--- config.mk ---
export PLATFORM = ihp-sg13g2
export DESIGN_NAME = csa_sum_sequencer
export DESIGN_NICKNAME = d
export VERILOG_FILES = /design/src/rtl/csa_sum_sequencer.sv
export SDC_FILE = /design/constraint.sdc
export NUM_CORES = 1
export LEC_CHECK = 0
export BUFFER_PORTS_ARGS = -buffer_cell sg13g2_buf_2
export CORE_ASPECT_RATIO = 1.4
export CORE_UTILIZATION = 55
export CTS_CLUSTER_SIZE = 8
export DETAILED_ROUTE_END_ITERATION = 10
export GPL_ROUTABILITY_DRIVEN = 1
export HOLD_SLACK_MARGIN = 0.03
export MAX_ROUTING_LAYER = Metal4
export PLACE_DENSITY_LB_ADDON = 0.15
export REMOVE_ABC_BUFFERS = 1
export SLEW_MARGIN = 20
export SYNTH_ARGS = -nofsm -noshare
export SYNTH_HDL_FRONTEND = slang
export SYNTH_SLANG_ARGS = --single-unit
--- constraint.sdc ---
create_clock -name clk -period 11.4 [get_ports clk]
set_input_delay 2.85 -clock clk [delete_from_list [all_inputs] [get_ports clk]]
set_output_delay 2.85 -clock clk [all_outputs]
set_load 0.01 [all_outputs]
--- src/rtl/csa_sum_sequencer.sv ---
// csa_sum_sequencer: sums a burst of unsigned 32-bit operands, four at a time,
// through one shared carry-save 4-operand adder into a wide accumulator.
// multiple_adder_csa_4x32 is the shared adder and lives in this file as well.

// Four-operand 32-bit adder: two 3:2 carry-save layers followed by one carry-propagate add.
module multiple_adder_csa_4x32 (
  input  logic [31:0] x,
  input  logic [31:0] y,
  input  logic [31:0] z,
  input  logic [31:0] w,
  output logic [34:0] sum
);

  logic [32:0] s1;
  logic [32:0] c1;
  logic [32:0] w_ext;
  logic [33:0] s2;
  logic [33:0] c2;

  // First layer compresses x, y, z into a sum/carry pair; second layer folds in w.
  always_comb begin
    s1    = {1'b0, x ^ y ^ z};
    c1    = {(x & y) | (x & z) | (y & z), 1'b0};
    w_ext = {1'b0, w};
    s2    = {1'b0, s1 ^ c1 ^ w_ext};
    c2    = {(s1 & c1) | (s1 & w_ext) | (c1 & w_ext), 1'b0};
    sum   = {1'b0, s2} + {1'b0, c2};
  end

endmodule

module csa_sum_sequencer #(
  parameter int CNT_W = 8
) (
  input  logic               clk,
  input  logic               rst,
  input  logic               start,
  input  logic [CNT_W-1:0]   op_count,
  output logic               busy,
  input  logic               in_valid,
  output logic               in_ready,
  input  logic [31:0]        in_data,
  output logic               out_valid,
  input  logic               out_ready,
  output logic [32+CNT_W-1:0] out_sum
);

  localparam int ACC_W = 32 + CNT_W;

  typedef enum logic [1:0] {
    IDLE,
    COLLECT,
    ADD,
    DONE
  } state_t;

  state_t            state;
  logic [ACC_W-1:0]  acc;
  logic [ACC_W-1:0]  acc_next;
  logic [31:0]       slot_x;
  logic [31:0]       slot_y;
  logic [31:0]       slot_z;
  logic [31:0]       slot_w;
  logic [CNT_W-1:0]  remaining;
  logic [1:0]        slot_idx;
  logic [34:0]       group_sum;
  logic              last_slot;

  // The adder sees only slot registers, so in_data never reaches out_sum combinationally.
  multiple_adder_csa_4x32 u_adder (
    .x   (slot_x),
    .y   (slot_y),
    .z   (slot_z),
    .w   (slot_w),
    .sum (group_sum)
  );

  // Accumulator update applied in ADD, and the condition that closes a group in COLLECT.
  always_comb begin
    acc_next  = acc + ACC_W'(group_sum);
    last_slot = (slot_idx == 2'd3) || (remaining == CNT_W'(1));
  end

  // Sequencer FSM; busy, in_ready, out_valid and out_sum are registered alongside the state.
  always_ff @(posedge clk or posedge rst) begin
    if (rst) begin
      state     <= IDLE;
      busy      <= 1'b0;
      in_ready  <= 1'b0;
      out_valid <= 1'b0;
      out_sum   <= '0;
      acc       <= '0;
      slot_x    <= '0;
      slot_y    <= '0;
      slot_z    <= '0;
      slot_w    <= '0;
      remaining <= '0;
      slot_idx  <= '0;
    end else begin
      case (state)
        IDLE: begin
          if (start) begin
            acc  <= '0;
            busy <= 1'b1;
            if (op_count != '0) begin
              slot_x    <= '0;
              slot_y    <= '0;
              slot_z    <= '0;
              slot_w    <= '0;
              remaining <= op_count;
              slot_idx  <= '0;
              in_ready  <= 1'b1;
              state     <= COLLECT;
            end else begin
              out_sum   <= '0;
              out_valid <= 1'b1;
              state     <= DONE;
            end
          end
        end

        COLLECT: begin
          if (in_valid && in_ready) begin
            case (slot_idx)
              2'd0:    slot_x <= in_data;
              2'd1:    slot_y <= in_data;
              2'd2:    slot_z <= in_data;
              default: slot_w <= in_data;
            endcase
            slot_idx  <= slot_idx + 2'd1;
            remaining <= remaining - CNT_W'(1);
            if (last_slot) begin
              in_ready <= 1'b0;
              state    <= ADD;
            end
          end
        end

        ADD: begin
          acc      <= acc_next;
          slot_x   <= '0;
          slot_y   <= '0;
          slot_z   <= '0;
          slot_w   <= '0;
          slot_idx <= '0;
          if (remaining == '0) begin
            out_sum   <= acc_next;
            out_valid <= 1'b1;
            state     <= DONE;
          end else begin
            in_ready <= 1'b1;
            state    <= COLLECT;
          end
        end

        DONE: begin
          if (out_ready) begin
            out_valid <= 1'b0;
            busy      <= 1'b0;
            state     <= IDLE;
          end
        end

        default: begin
          state     <= IDLE;
          busy      <= 1'b0;
          in_ready  <= 1'b0;
          out_valid <= 1'b0;
        end
      endcase
    end
  end

endmodule

==> key figures, run 1 <==
Status
  – Run status: complete, no violations

Floorplan
  – Core Rows: 70
  – Die X: 227 um
  – Die H: between 300 and 400 um
  – Total core area: around 0.05 mm2
  – Num ports: between 80 and 90
  – Starting Density: roughly 56%
  – # Taps: 0
  – Die footprint: roughly 0.07 mm2

Timing
  – RSZ-0062 raised after global routing: false
  – Worst-margin pin slew: between 500 and 600 ps
  – Pins over their fanout limit: 0
  – Final Critical Period: between 4000 and 5000 ps
  – Setup TNS Final: 0 ps
  – Period utilization: between 40% and 50%
  – F_max: about 0.22 GHz
  – Worst Skew: around 11 ps
  – Max Slew Vio Count: 0
  – Final Hold Viols: 0
  – Final WS setup: roughly 6800 ps
  – Final setup viols: 0
  – Worst slew margin: just under 80%

Drt
  – Detail Route Antenna Nets: 0
  – TritonRoute pass-1 iters: 4
  – # DRC: 0
  – Final WL: 48800 um
  – Avg WL per Cell: about 24 um
  – DR vias: 13.1k
  – Initial DRC count: ~560
  – Via-per-instance ratio: about 6.4

Place
  – PortBufs: 87
  – Pre-CTS WS: ~6400 ps
  – GPL Wtd Cong: approximately 0.63
  – HPWL after DPL: between 30000 and 40000 um

Cells and area
  – # diodes: 0
  – Commonest cells after routing, fill and taps aside: o21ai_1 (305), nand2_1 (268), dfrbpq_1 (223)
  – Nets: between 2k and 2.5k
  – Commonest non-fill, non-tap cell in the layout: o21ai_1
  – Layout cell share with drive strength beyond 1: 6.69%
  – Layout area overhead: 3.44%

Synthesis
  – Compound-cell area share of the yosys netlist: a little under 20%
  – #FFs+latches synth: 223
  – Sequential fraction of the synthesis area: ~38%
  – Largest area contributor in the netlist: dfrbpq_1
  – Post-synthesis simple-gate area fraction: around 22%
  – Top FF cell, synth: dfrbpq_1
  – Synth Instances: just over 2k
  – Yosys warns: 1
  – Avg Cell Area, Syn: ~14 um2
  – Mapped Area: approximately 0.028 mm2
  – Largest family of logic cells by synthesized area: simple AND/OR/NAND/NOR gates
  – Synth top area cells: dfrbpq_1 (38%), o21ai_1 (9.7%), xnor2_1 (7.7%)
  – Synth top area share: between 30% and 40%
  – Area share of xor/xnor cells in the synthesized design: 9.25%
  – Yosys cell types: 37
  – Mux cell area share after synthesis: around 1.8%

Worst setup path
  – CP max FO: 8
  – CP delay by family, top: buffers and inverters
  – CP Launch Type: input pin
  – Reg2Reg Setup Slack: between 8000 and 9000 ps
  – Cell mode on critical path: buf_1
  – Slowest-stage cell, CP: o21ai_1
  – Reg2reg start: slot_z[25]
  – CP bufs+invs: 6
  – Worst R2R Path Depth: 15
  – CP Data Arrival Time: about 4800 ps
  – Sequence of cells on the critical path: buf_2 -> nor4_1 -> nand2_1 -> a21oi_1 -> a21oi_1 -> o21ai_1 -> buf_1 -> buf_1 -> buf_1 -> buf_1 -> buf_1 -> nand2_1 -> o21ai_1
  – CP peak stage delay: approximately 320 ps
  – End of the worst register-to-register path: acc[39]
  – Crit. End Element: register
  – Critical path class: in2reg
  – Required @ worst endpoint: 11570 ps
  – Worst setup startpoint: op_count[2]

Clock tree
  – Maximum root-to-sink buffer count: 3
  – Deepest level of the CTS H-tree: 2
  – TritonCTS clock tree: done
  – Hold buffers post-CTS: 0
  – CTS buffer count: 33
  – Root Driver: buf_8
  – Post_cts resized: 0
  – Worst skew pair latency: around 320 ps
  – Total setup buffers inserted after CTS: 0
  – CTS clk-pin slew, worst paths: around 30 ps
  – Clk sink count: between 200 and 250

Job
  – Max-Cap Viols: 0

Global route
  – Global route total overflow: 0
  – First-pass GRT wire length: 78900 um
  – Total track usage: between 10% and 20%
  – Vias in the first global route: between 10k and 15k
  – Largest net degree at the start of global routing: 9
  – Initial antenna violation count: 0

Hold path
  – Hold WC Path Type: reg2reg
  – Worst hold endpoint: out_sum[39]
  – WHS Path Cells: 2
  – Worst hold start: out_sum[39]
worst max path at each step:
stage                     cells past startpoint    endpoint
after floorplan                               1      acc[0]
after global placement                       13  slot_x[31]
after detailed placement                     13  slot_x[28]
after CTS                                    13  slot_x[28]
after global routing                         13  slot_x[28]
final                                        13  slot_x[28]
final cells by class:
class / count / area [um2]
fill: 2780 / 21300
multi-input combinational: 1496 / 14900
sequential: 223 / 10900
timing repair buffer: 205 / 1650
clock buffer: 33 / 1390
inverter: 91 / 495
clock inverter: 1 / 5.44
cell families after synthesis:
| kind of cell | after synthesis |
|---|---|
| mux | 28 |
| buf+inv | 319 |
| compound gates | 556 |
| simple gates | 731 |
| xor+xnor | 181 |
| flops | 223 |
Yosys cell counts, types with 27 or more instances:
library cell	count
nor3_1	35
a21oi_1	120
and3_1	27
nor2_1	135
buf_1	163
a21o_1	81
inv_1	91
o21ai_1	305
mux2_1	27
nand3_1	85
xor2_1	31
nor2b_1	28
xnor2_1	150
dfrbpq_1	223
nand2b_1	33
nand2_1	268
buf_2	32
routing by layer:
layer | wire length [um] | track usage [%]
Metal3 | 19900 | 13.8
Metal5 | 0 | -
Metal4 | 1090 | 0.0685
Metal2 | 27800 | 24.1
tightest hold or removal path, delay by kind of cell (launching register included):
family | cells | cell delay (ps)
AO/OA/AOI/OAI | 1 | 40
flip-flops | 1 | 170
AND/OR/NAND/NOR | 1 | 30
registers in the layout, indices dropped and copies added (netlist names):
name	flops
out_sum	40
busy	1
slot_w	32
slot_y	32
slot_idx	2
slot_x	32
out_valid	1
state	2
acc	40
remaining	8
in_ready	1
slot_z	32
metrics by stage:
stage,util (%),cell area (um2),std cells,hold slack [ps]
finish,58.0,29400,2049,281
global route,58.0,29400,2049,293
CTS,58.0,29400,2049,283
detailed placement,55.2,28000,2015,275
global placement,55.2,28000,2015,274
floorplan,-,26400,1810,263
Power of run 1 is not shown: default switching activity piles up to over one toggle a cycle in this logic, so the estimate is an artifact.
==> run 2: changes to the inputs <==
==> constraint.sdc (replaced) <==
create_clock -name clk -period 4.5 [get_ports clk]
set_input_delay 1.125 -clock clk [delete_from_list [all_inputs] [get_ports clk]]
set_output_delay 1.125 -clock clk [all_outputs]
set_load 0.01 [all_outputs]
==> key figures, run 2 (synthesized netlist as in run 1, its figures left out) <==
Status
  – Run status: complete, no violations

Worst setup path
  – CP max FO: 8
  – Critical path class: reg2reg
  – Worst setup startpoint: slot_y[11]
  – Crit. End Element: register
  – CP Data Arrival Time: between 3000 and 4000 ps
  – Sequence of cells on the critical path: xnor2_1 -> xnor2_1 -> or3_1 -> nand3_1 -> and3_1 -> or3_1 -> and4_1 -> and4_1 -> a221oi_1 -> nand4_1 -> a221oi_1 -> a21oi_2 -> and3_1 -> mux2_1 -> a21o_1
  – Required @ worst endpoint: approximately 4700 ps
  – CP peak stage delay: approximately 540 ps
  – Slowest-stage cell, CP: a221oi_1
  – CP Launch Type: register
  – Reg2reg start: slot_y[11]
  – Reg2Reg Setup Slack: 1230 ps

Floorplan
  – Num ports: a little under 90
  – Total core area: 0.0507 mm2
  – Core Rows: 70
  – Die X: roughly 230 um
  – Die footprint: just under 0.07 mm2
  – Starting Density: between 50 and 60%
  – Die H: 304 um
  – # Taps: 0

Global route
  – Largest net degree at the start of global routing: 9
  – Initial antenna violation count: 0
  – First-pass GRT wire length: between 80000 and 90000 um
  – Total track usage: between 10% and 20%
  – Vias in the first global route: 13.2k
  – Global route total overflow: 0

Hold path
  – Worst hold start: out_sum[34]
  – Hold WC Path Type: reg2reg

Place
  – PortBufs: 87
  – DP Area: about 0.028 mm2
  – Placed Cells incl. Taps: roughly 2.0k
  – GPL Wtd Cong: slightly above 0.6
  – HPWL after DPL: between 30000 and 40000 um

Clock tree
  – CTS buffer count: 33
  – CTS clk-pin slew, worst paths: 30 ps
  – TritonCTS clock tree: done
  – Worst skew pair latency: about 310 ps
  – Clk sink count: between 200 and 250
  – Deepest level of the CTS H-tree: 2
  – Maximum root-to-sink buffer count: 3
  – Post_cts resized: 0
  – Root Driver: buf_8
  – Hold buffers post-CTS: 0
  – Total setup buffers inserted after CTS: 0

Cells and area
  – Commonest non-fill, non-tap cell in the layout: o21ai_1
  – Final Non-Filler Cells: a little over 2k
  – Multi-input logic area: approximately 0.015 mm2
  – # fillers: 2803
  – # diodes: 0
  – Biggest regs: acc: 40 flops, out_sum: 40 flops
  – Layout cell share with drive strength beyond 1: between 6 and 7%
  – Layout area overhead: 3.49%
  – Finished Cell Area: about 0.029 mm2
  – Commonest cells after routing, fill and taps aside: o21ai_1 (305), nand2_1 (268), dfrbpq_1 (223)
  – Nets: between 2k and 2.5k
  – Sequential cell area: between 0.01 and 0.015 mm2

Drt
  – Detail Route Antenna Nets: 0
  – DR vias: 13.3k
  – Initial DRC count: around 570
  – Avg WL per Cell: approximately 24 um
  – Via-per-instance ratio: around 6.5
  – TritonRoute pass-1 iters: 4
  – Final WL: 50100 um
  – # DRC: 0

Timing
  – F_max: around 0.31 GHz
  – Final Hold Viols: 0
  – Final setup viols: 0
  – Pins over their fanout limit: 0
  – Worst slew margin: between 70% and 80%
  – Min Hold Slack: ~280 ps
  – Final Critical Period: approximately 3300 ps
  – Worst Skew: around 9.2 ps
  – RSZ-0062 raised after global routing: false
  – Max Slew Vio Count: 0
  – Period utilization: 72.6%
  – Worst-margin pin slew: ~720 ps

Job
  – Max-Cap Viols: 0
-- run 2: layout make-up --
cell class                 instances  area share (%)
clock inverter                     1          0.0185
clock buffer                      33            4.72
sequential                       223            37.2
timing repair buffer             206            5.64
inverter                          91            1.68
multi-input combinational       1496            50.8
-- run 2: path summary, 6_finish.rpt --
kind,to,depth (start not counted)
worst min-delay path,out_sum[34],2
min in group asynchronous,in_ready,3
worst max register to register,acc[39],15
max in group asynchronous,acc[31],6
worst min register to register,out_sum[34],2
worst max-delay path,acc[39],15
-- run 2: worst max-delay path: cells and delay by family, from the launching register on --
kind | cells | cell delay [ps]
xor+xnor | 2 | 310
compound gates | 4 | 1140
flops | 1 | 230
simple gates | 8 | 1330
mux | 1 | 130
-- run 2: per-stage QoR --
step / setup slack, ps / util [%] / setup TNS (ps)
CTS: 1210 / 58.0 / 0
finish: 1230 / 58.0 / 0
floorplan: -607 / - / -135420
detailed placement: 1250 / 55.3 / 0
global placement: 1320 / 55.3 / 0
global route: 841 / 58.0 / 0
-- run 2: metal layers --
layer | vias up | wire length [um] | track usage [%]
Metal1 | 7006 | - | -
Metal2 | 6039 | 27800 | 24.6
Metal3 | 223 | 21100 | 14.6
Metal4 | 0 | 1300 | 0.0748
Metal5 | - | 0 | -
Power of run 2 is left out for the same reason.
==> run 3: changes to the inputs <==
==> constraint.sdc (replaced) <==
create_clock -name clk -period 3.3 [get_ports clk]
set_input_delay 0.825 -clock clk [delete_from_list [all_inputs] [get_ports clk]]
set_output_delay 0.825 -clock clk [all_outputs]
set_load 0.01 [all_outputs]
==> key figures, run 3 (synthesized netlist as in run 1, its figures left out) <==
Drt
  – Detail Route Antenna Nets: 0
  – DR vias: 13.4k
  – Avg WL per Cell: about 24 um
  – Final WL: just over 50000 um
  – Wl on Metal2: around 28000 um
  – TritonRoute pass-1 iters: 5
  – Initial DRC count: 757
  – # DRC: 0
  – Routed Metal4 length: ~1500 um
  – Via-per-instance ratio: 6.48
  – Wire length on Metal3: 21000 um

Place
  – PortBufs: 87
  – HPWL after DPL: around 40000 um
  – GPL Wtd Cong: ~0.62

Cells and area
  – Biggest regs: acc: 40 flops, out_sum: 40 flops
  – Multi-input logic area: ~0.015 mm2
  – Commonest cells after routing, fill and taps aside: o21ai_1 (305), nand2_1 (268), dfrbpq_1 (223)
  – Sequential cell area: roughly 0.011 mm2
  – Commonest non-fill, non-tap cell in the layout: o21ai_1
  – # fillers: 2828
  – Layout area overhead: 3.98%
  – Nets: approximately 2.1k
  – Layout cell share with drive strength beyond 1: under 10%
  – # diodes: 0

Timing
  – Setup TNS Final: 0 ps
  – Period utilization: between 90% and 100%
  – Worst Skew: around 6 ps
  – Final Hold Viols: 0
  – Worst-margin pin slew: roughly 530 ps
  – Final Critical Period: 3030 ps
  – Final setup viols: 0
  – F_max: 0.330 GHz
  – Pins over their fanout limit: 0
  – RSZ-0062 raised after global routing: false
  – Max Slew Vio Count: 0
  – Worst slew margin: between 70 and 80%

Floorplan
  – Num ports: a little under 90
  – Starting Density: between 50% and 60%
  – # Taps: 0
  – Die footprint: between 0.06 and 0.07 mm2
  – Die H: 304 um
  – Core Rows: 70
  – Die X: between 200 and 250 um
  – Total core area: approximately 0.051 mm2

Global route
  – GRT busiest layer: Metal2
  – Vias in the first global route: 13.3k
  – First-pass GRT wire length: approximately 82000 um
  – GRT Metal4 Usage: 0%
  – Initial antenna violation count: 0
  – Largest net degree at the start of global routing: 9
  – Global route total overflow: 0
  – GR Util Metal2: between 20% and 30%
  – GRT Metal3 Usage: approximately 15%
  – Total track usage: 13.2%

Clock tree
  – Root Driver: buf_8
  – Hold buffers post-CTS: 0
  – Clk sink count: 223
  – Total setup buffers inserted after CTS: 0
  – CTS clk-pin slew, worst paths: around 30 ps
  – Worst skew pair latency: around 310 ps
  – TritonCTS clock tree: done
  – Post_cts resized: 0
  – Deepest level of the CTS H-tree: 2
  – CTS buffer count: 33
  – Maximum root-to-sink buffer count: 3

Hold path
  – Hold WC Path Type: reg2reg
  – Worst hold start: out_sum[34]
  – Worst hold endpoint: out_sum[34]
  – WHS Path Cells: 2

Job
  – Max-Cap Viols: 0

Worst setup path
  – CP bufs+invs: 2
  – Crit. End Element: register
  – End of the worst register-to-register path: out_sum[21]
  – CP peak stage delay: about 270 ps
  – Worst R2R Path Depth: 17
  – Critical path class: reg2reg
  – Sequence of cells on the critical path: a21o_1 -> o21ai_1 -> xor2_1 -> xor2_1 -> xnor2_1 -> xnor2_1 -> a221oi_1 -> nor3_1 -> nand3b_1 -> nand4_1 -> buf_4 -> buf_1 -> a21oi_1 -> mux2_1 -> nand3_1 -> xnor2_1 -> o21ai_1
  – CP max FO: 8
  – CP Data Arrival Time: 3210 ps
  – Reg2reg start: slot_x[5]
  – CP Launch Type: register
  – Cell mode on critical path: xnor2_1
  – CP delay by family, top: XOR/XNOR gates
  – Required @ worst endpoint: 3470 ps
  – Slowest-stage cell, CP: nand3b_1
  – Reg2Reg Setup Slack: 270 ps

Status
  – Run status: complete, no violations
run 3: changes by cell type in the layout (fill, tap and decap cells not counted):
cell	before	now
buf_2	90	95
buf_1	116	123
buf_4	0	3
run 3: worst reg2reg max path, stage by stage, from the launching register on:
cell and delay (ps):
dfrbpq_1 200, a21o_1 140, o21ai_1 100, xor2_1 160, xor2_1 240, xnor2_1 150
xnor2_1 170, a221oi_1 120, nor3_1 230, nand3b_1 270, nand4_1 110, buf_4 120
buf_1 160, a21oi_1 190, mux2_1 180, nand3_1 90, xnor2_1 150, o21ai_1 110
run 3: per-layer routing:
| layer | share of wire [%] | vias up |
|---|---|---|
| Metal4 | 2.9 | 0 |
| Metal3 | 42 | 235 |
| Metal5 | 0 | - |
| Metal2 | 55 | 6101 |
| Metal1 | - | 7050 |
run 3: worst max path at each step:
stage / slack [ps] / to / cells past startpoint / start
final: 270 / out_sum[21] / 17 / slot_x[5]
after global routing: 5 / out_sum[36] / 16 / slot_x[4]
after CTS: 190 / acc[31] / 16 / slot_x[11]
after detailed placement: 200 / acc[31] / 16 / slot_x[11]
after global placement: 320 / acc[31] / 16 / slot_y[10]
after floorplan: -1510 / acc[0] / 1 / rst
run 3: per-stage QoR:
step           cells  hold WS [ps]  utilization [%]  instance area [um2]  setup WS [ps]
3_3_place_gp    2029           274             55.5                28100            322
2_1_floorplan   1810           263                -                26400          -1510
6_report        2065           282             58.3                29500            266
5_1_grt         2065           300             58.3                29500           4.60
3_5_place_dp    2029           277             55.5                28100            203
4_1_cts         2063           286             58.3                29500            187
run 3: final cells by class:
class / count / area share (%)
Timing Repair Buffer: 221 / 6.09
Sequential cell: 223 / 37.0
Clock buffer: 33 / 4.70
Multi-Input combinational cell: 1496 / 50.5
Inverter: 91 / 1.68
Clock inverter: 1 / 0.0184
Power of run 3 is left out for the same reason.
